$ cat config.mk
export PLATFORM = asap7
export DESIGN_NAME = lamp_switch_conditioner_flat
export DESIGN_NICKNAME = d
export VERILOG_FILES = /design/src/rtl/lamp_pkg.sv /design/src/rtl/lamp_switch_conditioner_if.sv /design/src/rtl/sw_debounce_bit.sv /design/src/rtl/lamp_switch_conditioner.sv /design/src/flat_wrapper.sv
export SDC_FILE = /design/constraint.sdc
export NUM_CORES = 1
export LEC_CHECK = 0
export BUFFER_PORTS_ARGS = -buffer_cell BUFx2_ASAP7_75t_R
export CORE_MARGIN = 1.5
export CORE_UTILIZATION = 55
export CORNER = BC
export CTS_CLUSTER_SIZE = 16
export DETAILED_ROUTE_END_ITERATION = 8
export HOLD_SLACK_MARGIN = 15.0
export PLACE_DENSITY = 0.78
export SLEW_MARGIN = 20
export SYNTH_ARGS = -nofsm -noshare
export SYNTH_HDL_FRONTEND = slang
export SYNTH_HIERARCHICAL = 1
export SYNTH_MINIMUM_KEEP_SIZE = 0
export SYNTH_SLANG_ARGS = --single-unit
export TNS_END_PERCENT = 1
$ cat constraint.sdc
# times in ps, capacitances in fF
create_clock -name clk -period 210 [get_ports clk]
set_input_delay 31.5 -clock clk [delete_from_list [all_inputs] [get_ports clk]]
set_output_delay 31.5 -clock clk [all_outputs]
set_load 2 [all_outputs]
$ cat src/rtl/lamp_pkg.sv
// lamp_pkg: shared defaults, width helper and switch index type for the lamp switch conditioner
package lamp_pkg;

    localparam int N_SW_DEF = 3;
    localparam int DEB_CYCLES_DEF = 4;

    function automatic int clog2(input int v);
        int r;
        r = 0;
        for (int i = 0; i < 31; i++)
            if ((1 << i) < v) r = i + 1;
        return (r < 1) ? 1 : r;
    endfunction

    typedef logic [clog2(N_SW_DEF)-1:0] sw_idx_t;

endpackage

$ cat src/rtl/lamp_switch_conditioner_if.sv
// lamp_switch_conditioner_if: raw switch pins in, clean switch vector and lamp/change status out
interface lamp_switch_conditioner_if
    import lamp_pkg::*;
#(
    parameter int N_SW = N_SW_DEF
);

    localparam int IDX_W = clog2(N_SW);

    logic [N_SW-1:0]  sw_raw;
    logic [N_SW-1:0]  sw_stable;
    logic             lamp;
    logic             chg;
    logic [IDX_W-1:0] chg_idx;
    logic             chg_multi;

    modport master (
        input  sw_raw,
        output sw_stable,
        output lamp,
        output chg,
        output chg_idx,
        output chg_multi
    );

    modport slave (
        output sw_raw,
        input  sw_stable,
        input  lamp,
        input  chg,
        input  chg_idx,
        input  chg_multi
    );

endinterface

$ cat src/rtl/sw_debounce_bit.sv
// sw_debounce_bit: two-flop synchronizer plus saturating mismatch counter for one switch
module sw_debounce_bit
    import lamp_pkg::*;
#(
    parameter int DEB_CYCLES = DEB_CYCLES_DEF
) (
    input  logic clk,
    input  logic rst,
    input  logic raw,
    output logic stable,
    output logic flip
);

    localparam int CW = clog2(DEB_CYCLES);
    localparam logic [CW-1:0] CNT_MAX = CW'(DEB_CYCLES - 1);

    logic          s1;
    logic          s2;
    logic [CW-1:0] cnt;
    logic          mismatch;

    assign mismatch = s2 ^ stable;
    assign flip = mismatch && (cnt == CNT_MAX);

    // Any match, or an accepted flip, restarts the count so it never wraps.
    always_ff @(posedge clk or posedge rst) begin
        if (rst) begin
            s1     <= 1'b0;
            s2     <= 1'b0;
            cnt    <= '0;
            stable <= 1'b0;
        end else begin
            s1     <= raw;
            s2     <= s1;
            cnt    <= (!mismatch || flip) ? '0 : cnt + CW'(1);
            stable <= stable ^ flip;
        end
    end

endmodule

$ cat src/rtl/lamp_switch_conditioner.sv
// lamp_switch_conditioner: debounced switch vector, parity lamp and priority-encoded change strobe
module lamp_switch_conditioner
    import lamp_pkg::*;
#(
    parameter int N_SW = N_SW_DEF,
    parameter int DEB_CYCLES = DEB_CYCLES_DEF
) (
    input logic clk,
    input logic rst,
    lamp_switch_conditioner_if.master bus
);

    localparam int IDX_W = clog2(N_SW);

    logic [N_SW-1:0]  stable;
    logic [N_SW-1:0]  flip;
    logic [N_SW-1:0]  stable_n;
    logic [IDX_W-1:0] idx_n;

    for (genvar g = 0; g < N_SW; g++) begin : g_bit
        sw_debounce_bit #(
            .DEB_CYCLES(DEB_CYCLES)
        ) u_bit (
            .clk   (clk),
            .rst   (rst),
            .raw   (bus.sw_raw[g]),
            .stable(stable[g]),
            .flip  (flip[g])
        );
    end

    assign bus.sw_stable = stable;
    // Parity is taken from the next stable value so lamp lands on the same edge.
    assign stable_n = stable ^ flip;

    always_comb begin
        idx_n = '0;
        for (int i = N_SW - 1; i >= 0; i--)
            idx_n = flip[i] ? IDX_W'(i) : idx_n;
    end

    always_ff @(posedge clk or posedge rst) begin
        if (rst) begin
            bus.lamp      <= 1'b0;
            bus.chg       <= 1'b0;
            bus.chg_idx   <= '0;
            bus.chg_multi <= 1'b0;
        end else begin
            bus.lamp      <= ^stable_n;
            bus.chg       <= |flip;
            bus.chg_idx   <= idx_n;
            bus.chg_multi <= $countones(flip) > 1;
        end
    end

endmodule

$ cat src/flat_wrapper.sv
// flat-port wrapper written by rule: the top's interface ports become plain ports
module lamp_switch_conditioner_flat import lamp_pkg::*;
#(
    parameter int N_SW = N_SW_DEF,
    parameter int DEB_CYCLES = DEB_CYCLES_DEF
)
  (clk, rst, bus_sw_raw, bus_sw_stable, bus_lamp, bus_chg, bus_chg_idx, bus_chg_multi);
  lamp_switch_conditioner_if #(.N_SW(N_SW)) bus_i ();
  input logic clk;
  input logic rst;
  input wire logic [$bits(bus_i.sw_raw)-1:0] bus_sw_raw;
  output wire logic [$bits(bus_i.sw_stable)-1:0] bus_sw_stable;
  output wire logic [$bits(bus_i.lamp)-1:0] bus_lamp;
  output wire logic [$bits(bus_i.chg)-1:0] bus_chg;
  output wire logic [$bits(bus_i.chg_idx)-1:0] bus_chg_idx;
  output wire logic [$bits(bus_i.chg_multi)-1:0] bus_chg_multi;
  assign bus_i.sw_raw = bus_sw_raw;
  assign bus_sw_stable = bus_i.sw_stable;
  assign bus_lamp = bus_i.lamp;
  assign bus_chg = bus_i.chg;
  assign bus_chg_idx = bus_i.chg_idx;
  assign bus_chg_multi = bus_i.chg_multi;
  lamp_switch_conditioner #(.N_SW(N_SW), .DEB_CYCLES(DEB_CYCLES)) u_core (.clk(clk), .rst(rst), .bus(bus_i));
endmodule
==> results of run 1 <==
Yosys cell counts:
master / instances / share of area
NOR2x1: 3 / 0.021
AND2x2: 10 / 0.070
XOR2x1: 6 / 0.084
XNOR2x1: 4 / 0.056
OA21x2: 3 / 0.024
AOI21x1: 3 / 0.028
DFFASRHQNx1: 20 / 0.60
XOR2x2: 1 / 0.013
OR3x4: 1 / 0.010
MAJx2: 1 / 0.010
INVx1: 17 / 0.059
TIEHIx1: 4 / 0.014
AND3x1: 1 / 0.0070
per-layer routing:
metal / vias up / wire (µm) / global-route usage
M7: - / 0 / 0
M3: 30 / 79 / 0.0738
M1: 254 / - / -
M5: 0 / 5 / 0.0162
M4: 7 / 13 / 0.0153
M6: 0 / 0 / 0
M2: 337 / 57 / 0.0772
cells by family (layout without fill, tap and decap cells):
group / count (synthesis) / count (layout) / share of synthesized area
buffers and inverters: 17 / 41 / 0.0592
AND/OR/NAND/NOR: 15 / 15 / 0.108
other: 4 / 20 / 0.0139
XOR/XNOR: 11 / 11 / 0.152
adder cells (fa/ha/maj): 1 / 1 / 0.0105
AO/OA/AOI/OAI: 6 / 6 / 0.0523
flip-flops: 20 / 20 / 0.604
stage by stage:
step                      hold WS [ps]  instance area, µm²  worst slack [ps]   util  power, mW
after floorplan                   21.5                13.3              51.9      -      0.428
after detailed placement          31.1                15.1              48.2  0.693      0.466
final                             18.5                16.0              44.8  0.733      0.523
after global routing              17.2                16.0              39.6  0.733      0.544
after CTS                         17.9                16.0              44.9  0.733      0.528
after global placement            31.1                15.1              50.6  0.693      0.462
worst max-delay path by stage:
| stage | start | endpoint |
|---|---|---|
| 6_report | u_core/g_bit[2].u_bit/stable | u_core/bus.lamp |
| 5_1_grt | u_core/g_bit[2].u_bit/stable | u_core/bus.lamp |
| 4_1_cts | u_core/g_bit[2].u_bit/stable | u_core/bus.lamp |
| 3_5_place_dp | u_core/g_bit[2].u_bit/stable | u_core/bus.lamp |
| 3_3_place_gp | u_core/g_bit[2].u_bit/stable | u_core/bus.lamp |
| 2_1_floorplan | u_core/g_bit[2].u_bit/stable | u_core/bus.lamp |
where the power goes:
| group | switching, mW | internal, mW | leakage [nW] |
|---|---|---|---|
| registers | 0.0440 | 0.181 | 2.27 |
| clock network | 0.0396 | 0.0196 | 0.130 |
| logic | 0.0980 | 0.141 | 4.73 |
| total | 0.182 | 0.341 | 7.13 |
critical path: stages (launching register included):
cell         delay [ps]
DFFASRHQNx1          52
XOR2x1               22
AND2x2               23
XNOR2x1              19
XNOR2x1              19
XNOR2x1              17
flip-flops by register name, summed over array words and instances (netlist names):
name                       cells
u_core/bus.chg                 1
u_core/bus.chg_idx             2
u_core/bus.chg_multi           1
u_core/bus.lamp                1
u_core/g_bit.u_bit/cnt         6
u_core/g_bit.u_bit/s1          3
u_core/g_bit.u_bit/s2          3
u_core/g_bit.u_bit/stable      3
repair_timing:
action,CTS,global route
hold buffers,9,0
setup endpoints to repair,0,0
gates resized for setup,0,0
hold endpoints to repair,23,0
layout make-up:
type / count / area, µm² / area share
Tap cell: 34 / 0.991 / 0.0620
Timing Repair Buffer: 21 / 1.53 / 0.0957
Tie cell: 20 / 0.875 / 0.0547
Clock buffer: 3 / 0.219 / 0.0137
Sequential cell: 20 / 7.58 / 0.474
Inverter: 17 / 0.744 / 0.0465
Multi-Input combinational cell: 33 / 4.05 / 0.253
==> results.json, run 1 <==
{
  "outcome": "finished clean",
  "cts_setup_buffers": 0,
  "htree_levels": 1,
  "final_cells": 148,
  "clock_path_buffers": 2,
  "cts.sinks": 20,
  "worstRegToRegCells": 5,
  "grt_max_degree": 11,
  "min_period_ps": 165,
  "setup_violations": 0,
  "ant_nets": 0,
  "final_common_cell": "BUFx2",
  "final.setup_skew_ps": 2.36,
  "clk_latency_ps": 33,
  "fillers": 109,
  "nets": 121,
  "syn_avg_cell_area_um2": 0.170,
  "hold_path_depth": 3,
  "ys_types": 13,
  "timing_max_transition_violations_final": 0,
  "clock-root-buffer": "BUFx2",
  "crit_required_ps": 230,
  "post-route-period-util": 0.786,
  "dp.cells": 136,
  "die_area_um2": 60.5,
  "viasPerCell": 4.24,
  "setup_tns_ps": 0,
  "num_vias": 628,
  "crit_fanout": 4,
  "grt_usage": 0.0371,
  "numCtsBuffers": 3,
  "postSynthCellCount": 74,
  "drive_above_1_share": 0.351,
  "grt_pass1_wl_um": 278,
  "hpwl_um": 126,
  "netlist_area_um2": 12.6,
  "r2r_slack_ps": 45,
  "crit_path_start_kind": "flop",
  "first_pass_iters": 2,
  "leakage_nw": 7.13,
  "worst_ep_arrival_time_ps": 185,
  "die_h_um": 7.78,
  "grt_pass1_vias": 673,
  "cp-end-kind": "flop",
  "synth-seq-cells": 20,
  "clkTransAtPathRegs_ps": 22,
  "worstHoldStart": "bus_sw_raw[1]",
  "rows": 17,
  "cts_tree": "built",
  "most-common-layout-cells": "24 x BUFx2, 20 x DFFASRHQNx1, 20 x TIEHIx1, 17 x INVx1, 10 x AND2x2",
  "drt_iter0_markers": 34,
  "irDropWorstVdd_v": 0.00932,
  "path_class": "reg2reg",
  "drc": 0,
  "syn_to_final_growth_pct": 27.4,
  "drt-total-wl_um": 155,
  "r2r-end": "u_core/bus.lamp",
  "place_congestion": 0.514,
  "rsz0062_at_grt": "false",
  "antenna_cells": 0,
  "dieWidth_um": 7.78,
  "min_to": "u_core/g_bit[1].u_bit/s1",
  "start_util": 0.576,
  "seq_area_frac_synth": 0.604,
  "maxCapViolCount": 0,
  "gr-total-overflow": 0,
  "ios": 13,
  "ys_warn_count": 36,
  "wl_per_cell_um": 1.05,
  "fmaxAchievable_mhz": 6050,
  "powerDensity_mw_per_mm2": 32700,
  "port_buffers": 12,
  "final-hold-violation-count": 0,
  "worstMarginPinSlew_ps": 37.9,
  "core_um2": 21.8,
  "min_path_type": "in2reg",
  "relSlewSlack": 0.882,
  "r2r_start": "u_core/g_bit[2].u_bit/stable"
}
Power figures use the tool's default switching activity.
==> run 2: changes to the inputs <==
==> constraint.sdc (replaced) <==
# times in ps, capacitances in fF
create_clock -name clk -period 155 [get_ports clk]
set_input_delay 23.25 -clock clk [delete_from_list [all_inputs] [get_ports clk]]
set_output_delay 23.25 -clock clk [all_outputs]
set_load 2 [all_outputs]
==> results.json, run 2 (synthesized netlist as in run 1, its figures left out) <==
{
  "cts.sinks": 20,
  "crit_path_start_kind": "flop",
  "crit_family": "XOR/XNOR gates",
  "grt_pass1_vias": 733,
  "clkTransAtPathRegs_ps": 24,
  "wl_per_cell_um": 1.15,
  "setup_slack_ps": 0.107,
  "crit_fanout": 2,
  "fmaxAchievable_mhz": 6460,
  "htree_levels": 1,
  "cp_slowest_cell": "DFFASRHQNx1",
  "place_congestion": 0.483,
  "maxCapViolCount": 0,
  "largest_register_ffs": 6,
  "path_class": "reg2reg",
  "nets": 135,
  "syn_to_final_growth_pct": 39.0,
  "setup_violations": 0,
  "place_ws_ps": -1.29,
  "min_period_ps": 155,
  "drt_iter0_markers": 11,
  "die_h_um": 7.78,
  "crit_top_cell": "XNOR2x1",
  "worst_ep_arrival_time_ps": 176,
  "dieWidth_um": 7.78,
  "relSlewSlack": 0.902,
  "viasPerCell": 4.50,
  "ios": 13,
  "top_register": "u_core/g_bit.u_bit/cnt",
  "antenna_cells": 0,
  "timing_max_transition_violations_final": 0,
  "slowest_delay_ps": 51,
  "rows": 17,
  "rsz0062_at_grt": "true",
  "design_area_um2": 17.5,
  "clk_latency_ps": 34,
  "final.setup_skew_ps": 2.45,
  "grt_max_degree": 12,
  "hpwl_um": 150,
  "post-route-period-util": 0.999,
  "irDropWorstVdd_v": 0.0158,
  "numCtsBuffers": 3,
  "grt_usage": 0.0411,
  "leakage_nw": 8.54,
  "drc": 0,
  "drt-total-wl_um": 187,
  "drive_above_1_share": 0.434,
  "most-common-layout-cells": "25 x BUFx2, 20 x DFFASRHQNx1, 20 x TIEHIx1, 16 x INVx1, 13 x BUFx3",
  "placed_cell_area_um2": 16.1,
  "worstMarginPinSlew_ps": 31.4,
  "first_pass_iters": 2,
  "ant_nets": 0,
  "port_buffers": 12,
  "outcome": "finished clean",
  "clock-root-buffer": "BUFx2",
  "min_path_type": "in2async",
  "crit_required_ps": 176,
  "fillers": 102,
  "fin_hold_ws_ps": 17.1,
  "grt_pass1_wl_um": 311,
  "final-hold-violation-count": 0,
  "cts_tree": "built",
  "die_area_um2": 60.5,
  "powerDensity_mw_per_mm2": 46600,
  "core_um2": 21.8,
  "start_util": 0.576,
  "gr-total-overflow": 0,
  "num_vias": 733,
  "crit_buf_inv": 0,
  "clock_path_buffers": 2,
  "worstPathCellList": "XOR2x1 > AND2x4 > XNOR2x1 > XNOR2x1 > XNOR2x1",
  "cp-end-kind": "flop",
  "final_common_cell": "BUFx2"
}
-- run 2: cell types whose count changed in the layout (fill, tap and decap cells not counted), sizes merged --
cell  delta
BUF     +15
-- run 2: timing repair --
| item | CTS | global route |
|---|---|---|
| pin swaps | 2 | 0 |
| resized for setup | 1 | 1 |
| setup endpoints to repair | 2 | 2 |
| hold buffers | 11 | 0 |
| setup buffers | 2 | 0 |
| hold endpoints to repair | 23 | 0 |
-- run 2: layout make-up --
| type | count | area, µm² | area share |
|---|---|---|---|
| Sequential cell | 20 | 7.58 | 0.434 |
| Multi-Input combinational cell | 33 | 4.11 | 0.236 |
| Timing Repair Buffer | 35 | 2.74 | 0.157 |
| Tap cell | 34 | 0.991 | 0.0568 |
| Tie cell | 20 | 0.875 | 0.0501 |
| Inverter | 17 | 0.758 | 0.0434 |
| Clock buffer | 4 | 0.394 | 0.0226 |
-- run 2: where the power goes --
part | total [mW] | leakage, nW | internal [mW] | switching [mW]
clock network | 0.113 | 0.283 | 0.0553 | 0.0579
logic | 0.414 | 5.99 | 0.241 | 0.173
registers | 0.285 | 2.27 | 0.244 | 0.0406
total | 0.813 | 8.54 | 0.541 | 0.271
-- run 2: worst reg2reg max path: stages (launching register included) --
cell and delay, ps:
DFFASRHQNx1 51, XOR2x1 22, AND2x4 17, XNOR2x1 17, XNOR2x1 18, XNOR2x1 17
-- run 2: layer usage --
metal  vias to the layer above  track usage  routed length [µm]
M1                         282            -                   -
M2                         419       0.0725                  63
M3                          25       0.0949                 105
M4                           7       0.0139                  11
M5                           0       0.0176                   6
M6                           0            0                   0
M7                           -            0                   0
-- run 2: path summary, 6_finish.rpt --
kind / start / to / slack (ps) / cells after the start
max in group asynchronous: rst / u_core/g_bit[2].u_bit/cnt[1] / 124 / 4
worst max-delay path: u_core/g_bit[2].u_bit/stable / u_core/bus.lamp / 0.1 / 5
worst min register to register: u_core/g_bit[2].u_bit/s1 / u_core/g_bit[2].u_bit/s2 / 32 / 1
worst max register to register: u_core/g_bit[2].u_bit/stable / u_core/bus.lamp / 0.1 / 5
min in group clk: bus_sw_raw[0] / u_core/g_bit[0].u_bit/s1 / 22 / 4
worst min-delay path: rst / u_core/bus.lamp / 17 / 4
-- run 2: metrics by stage --
stage	setup TNS, ps	util	power, mW	cells
4_1_cts	0	0.799	0.814	163
2_1_floorplan	0	-	0.582	90
3_3_place_gp	0	0.736	0.675	146
6_report	0	0.800	0.813	163
3_5_place_dp	-1.29	0.736	0.687	146
5_1_grt	-2.44	0.800	0.837	163
==> run 3: changes to the inputs <==
--- a/config.mk
+++ b/config.mk
@@ -12,7 +12,7 @@
 export CTS_CLUSTER_SIZE = 16
 export DETAILED_ROUTE_END_ITERATION = 8
 export HOLD_SLACK_MARGIN = 15.0
-export PLACE_DENSITY = 0.78
+export PLACE_DENSITY = 0.85
 export SLEW_MARGIN = 20
 export SYNTH_ARGS = -nofsm -noshare
 export SYNTH_HDL_FRONTEND = slang
==> constraint.sdc (replaced) <==
# times in ps, capacitances in fF
create_clock -name clk -period 155 [get_ports clk]
set_input_delay 31 -clock clk [delete_from_list [all_inputs] [get_ports clk]]
set_output_delay 31 -clock clk [all_outputs]
set_load 2 [all_outputs]
==> results.json, run 3 (synthesized netlist as in run 1, its figures left out) <==
{
  "outcome": "finished with violations",
  "violations": "negative setup slack",
  "clkTransAtPathRegs_ps": 26,
  "slowest_delay_ps": 50,
  "placed_cell_area_um2": 16.0,
  "crit_path_start_kind": "flop",
  "path_depth": 5,
  "nets": 130,
  "leakage_nw": 8.31,
  "powerDensity_mw_per_mm2": 47800,
  "die_area_um2": 60.5,
  "viasPerCell": 4.63,
  "antenna_cells": 0,
  "min_path_type": "in2reg",
  "irDropWorstVdd_v": 0.0168,
  "dieWidth_um": 7.78,
  "clock-root-buffer": "BUFx2",
  "cts.sinks": 20,
  "syn_to_final_growth_pct": 36.7,
  "maxCapViolCount": 0,
  "largest_register_ffs": 6,
  "grt_max_degree": 12,
  "setup_slack_ps": -1.54,
  "clock_path_buffers": 2,
  "relSlewSlack": 0.889,
  "clk_latency_ps": 35,
  "grt_pass1_vias": 712,
  "min_period_ps": 157,
  "grt_pass1_wl_um": 307,
  "num_vias": 732,
  "most-common-layout-cells": "22 x BUFx2, 20 x DFFASRHQNx1, 20 x TIEHIx1, 14 x INVx1, 10 x BUFx3",
  "r2r_slack_ps": -2,
  "final_common_cell": "BUFx2",
  "port_buffers": 12,
  "worstPathCellList": "XOR2x1 > AND2x4 > XNOR2x1 > XNOR2x1 > XNOR2x1",
  "wl_m4_um": 19,
  "route.m3.wl_um": 93,
  "gr-total-overflow": 0,
  "final_util": 0.787,
  "crit_required_ps": 176,
  "drive_above_1_share": 0.427,
  "ios": 13,
  "r2r-end": "u_core/bus.lamp",
  "crit_family": "XOR/XNOR gates",
  "crit_buf_inv": 0,
  "drt_iter0_markers": 6,
  "grt_usage": 0.0401,
  "core_um2": 21.8,
  "die_h_um": 7.78,
  "post-route-period-util": 1.01,
  "wl_m2_um": 60,
  "design_area_um2": 17.2,
  "fmaxAchievable_mhz": 6390,
  "cp-end-kind": "flop",
  "final-hold-violation-count": 0,
  "start_util": 0.576,
  "worstRegToRegCells": 5,
  "drc": 0,
  "drt-total-wl_um": 177,
  "first_pass_iters": 2,
  "hold_path_depth": 3,
  "cp_slowest_cell": "DFFASRHQNx1",
  "setup_tns_ps": -2.41,
  "wl_per_cell_um": 1.12,
  "hpwl_um": 140,
  "worstMarginPinSlew_ps": 35.5,
  "timing_max_transition_violations_final": 0,
  "place_congestion": 0.482,
  "fin_hold_ws_ps": 15.9,
  "htree_levels": 1,
  "r2r_start": "u_core/g_bit[2].u_bit/s2",
  "crit_fanout": 4,
  "setup_violations": 2,
  "rsz0062_at_grt": "true",
  "worstHoldStart": "bus_sw_raw[1]",
  "numCtsBuffers": 3,
  "crit_top_cell": "XNOR2x1",
  "path_class": "reg2reg",
  "final.setup_skew_ps": 3.51,
  "cts_tree": "built",
  "top_register": "u_core/g_bit.u_bit/cnt",
  "ant_nets": 0,
  "rows": 17,
  "min_to": "u_core/g_bit[1].u_bit/s1",
  "worst_ep_arrival_time_ps": 178
}
## run 3: cell count changes in the layout (fill, tap and decap cells not counted)
cell    change
BUFx3       -3
INVx2       +1
BUFx6f      +1
BUFx2       -3
INVx1       -2
INVx3       +1
## run 3: metal layers
layer,GRT usage,part of all wire
M7,0,0
M6,0,0
M5,0.0134,0.017
M4,0.0222,0.11
M3,0.0843,0.53
M2,0.0762,0.34
## run 3: what timing repair did
action	4_1_cts	5_1_grt
gates resized for setup	5	1
hold buffers	8	0
endpoints found under the hold margin	23	0
pin swaps	3	0
setup buffers	1	0
endpoints found under the setup margin	3	3
## run 3: worst max path at each step
stage / start / to / slack [ps]
floorplan: u_core/g_bit[2].u_bit/stable / u_core/bus.lamp / 0.3
global placement: u_core/g_bit[2].u_bit/stable / u_core/bus.lamp / 5
detailed placement: u_core/g_bit[2].u_bit/stable / u_core/bus.lamp / 2
CTS: u_core/g_bit[2].u_bit/stable / bus_sw_stable[2] / 0.1
global route: u_core/g_bit[2].u_bit/stable / bus_sw_stable[2] / -5
finish: u_core/g_bit[2].u_bit/s2 / u_core/bus.lamp / -2
## run 3: area by class of cell
type / count / area, µm²
clock buffer: 4 / 0.394
fill: 101 / 4.65
inverter: 17 / 0.802
multi-input combinational: 33 / 4.11
sequential: 20 / 7.58
tap: 34 / 0.991
tie: 20 / 0.875
timing repair buffer: 30 / 2.41
## run 3: stage by stage
stage	power (mW)	worst slack, ps	cells
2_1_floorplan	0.582	0.338	90
3_3_place_gp	0.676	4.62	145
3_5_place_dp	0.684	2.38	145
4_1_cts	0.821	0.144	158
5_1_grt	0.846	-4.59	158
6_report	0.820	-1.54	158
## run 3: worst register-to-register path: cells and delay by family (launching register included)
kind / cells / stage delay, ps
flip-flops: 1 / 50
XOR/XNOR: 4 / 75
AND/OR/NAND/NOR: 1 / 18
## run 3: where the power goes
group / total, mW / switching [mW] / internal (mW)
Clock: 0.114 / 0.0585 / 0.0553
Combinational: 0.416 / 0.170 / 0.246
Sequential: 0.290 / 0.0454 / 0.245
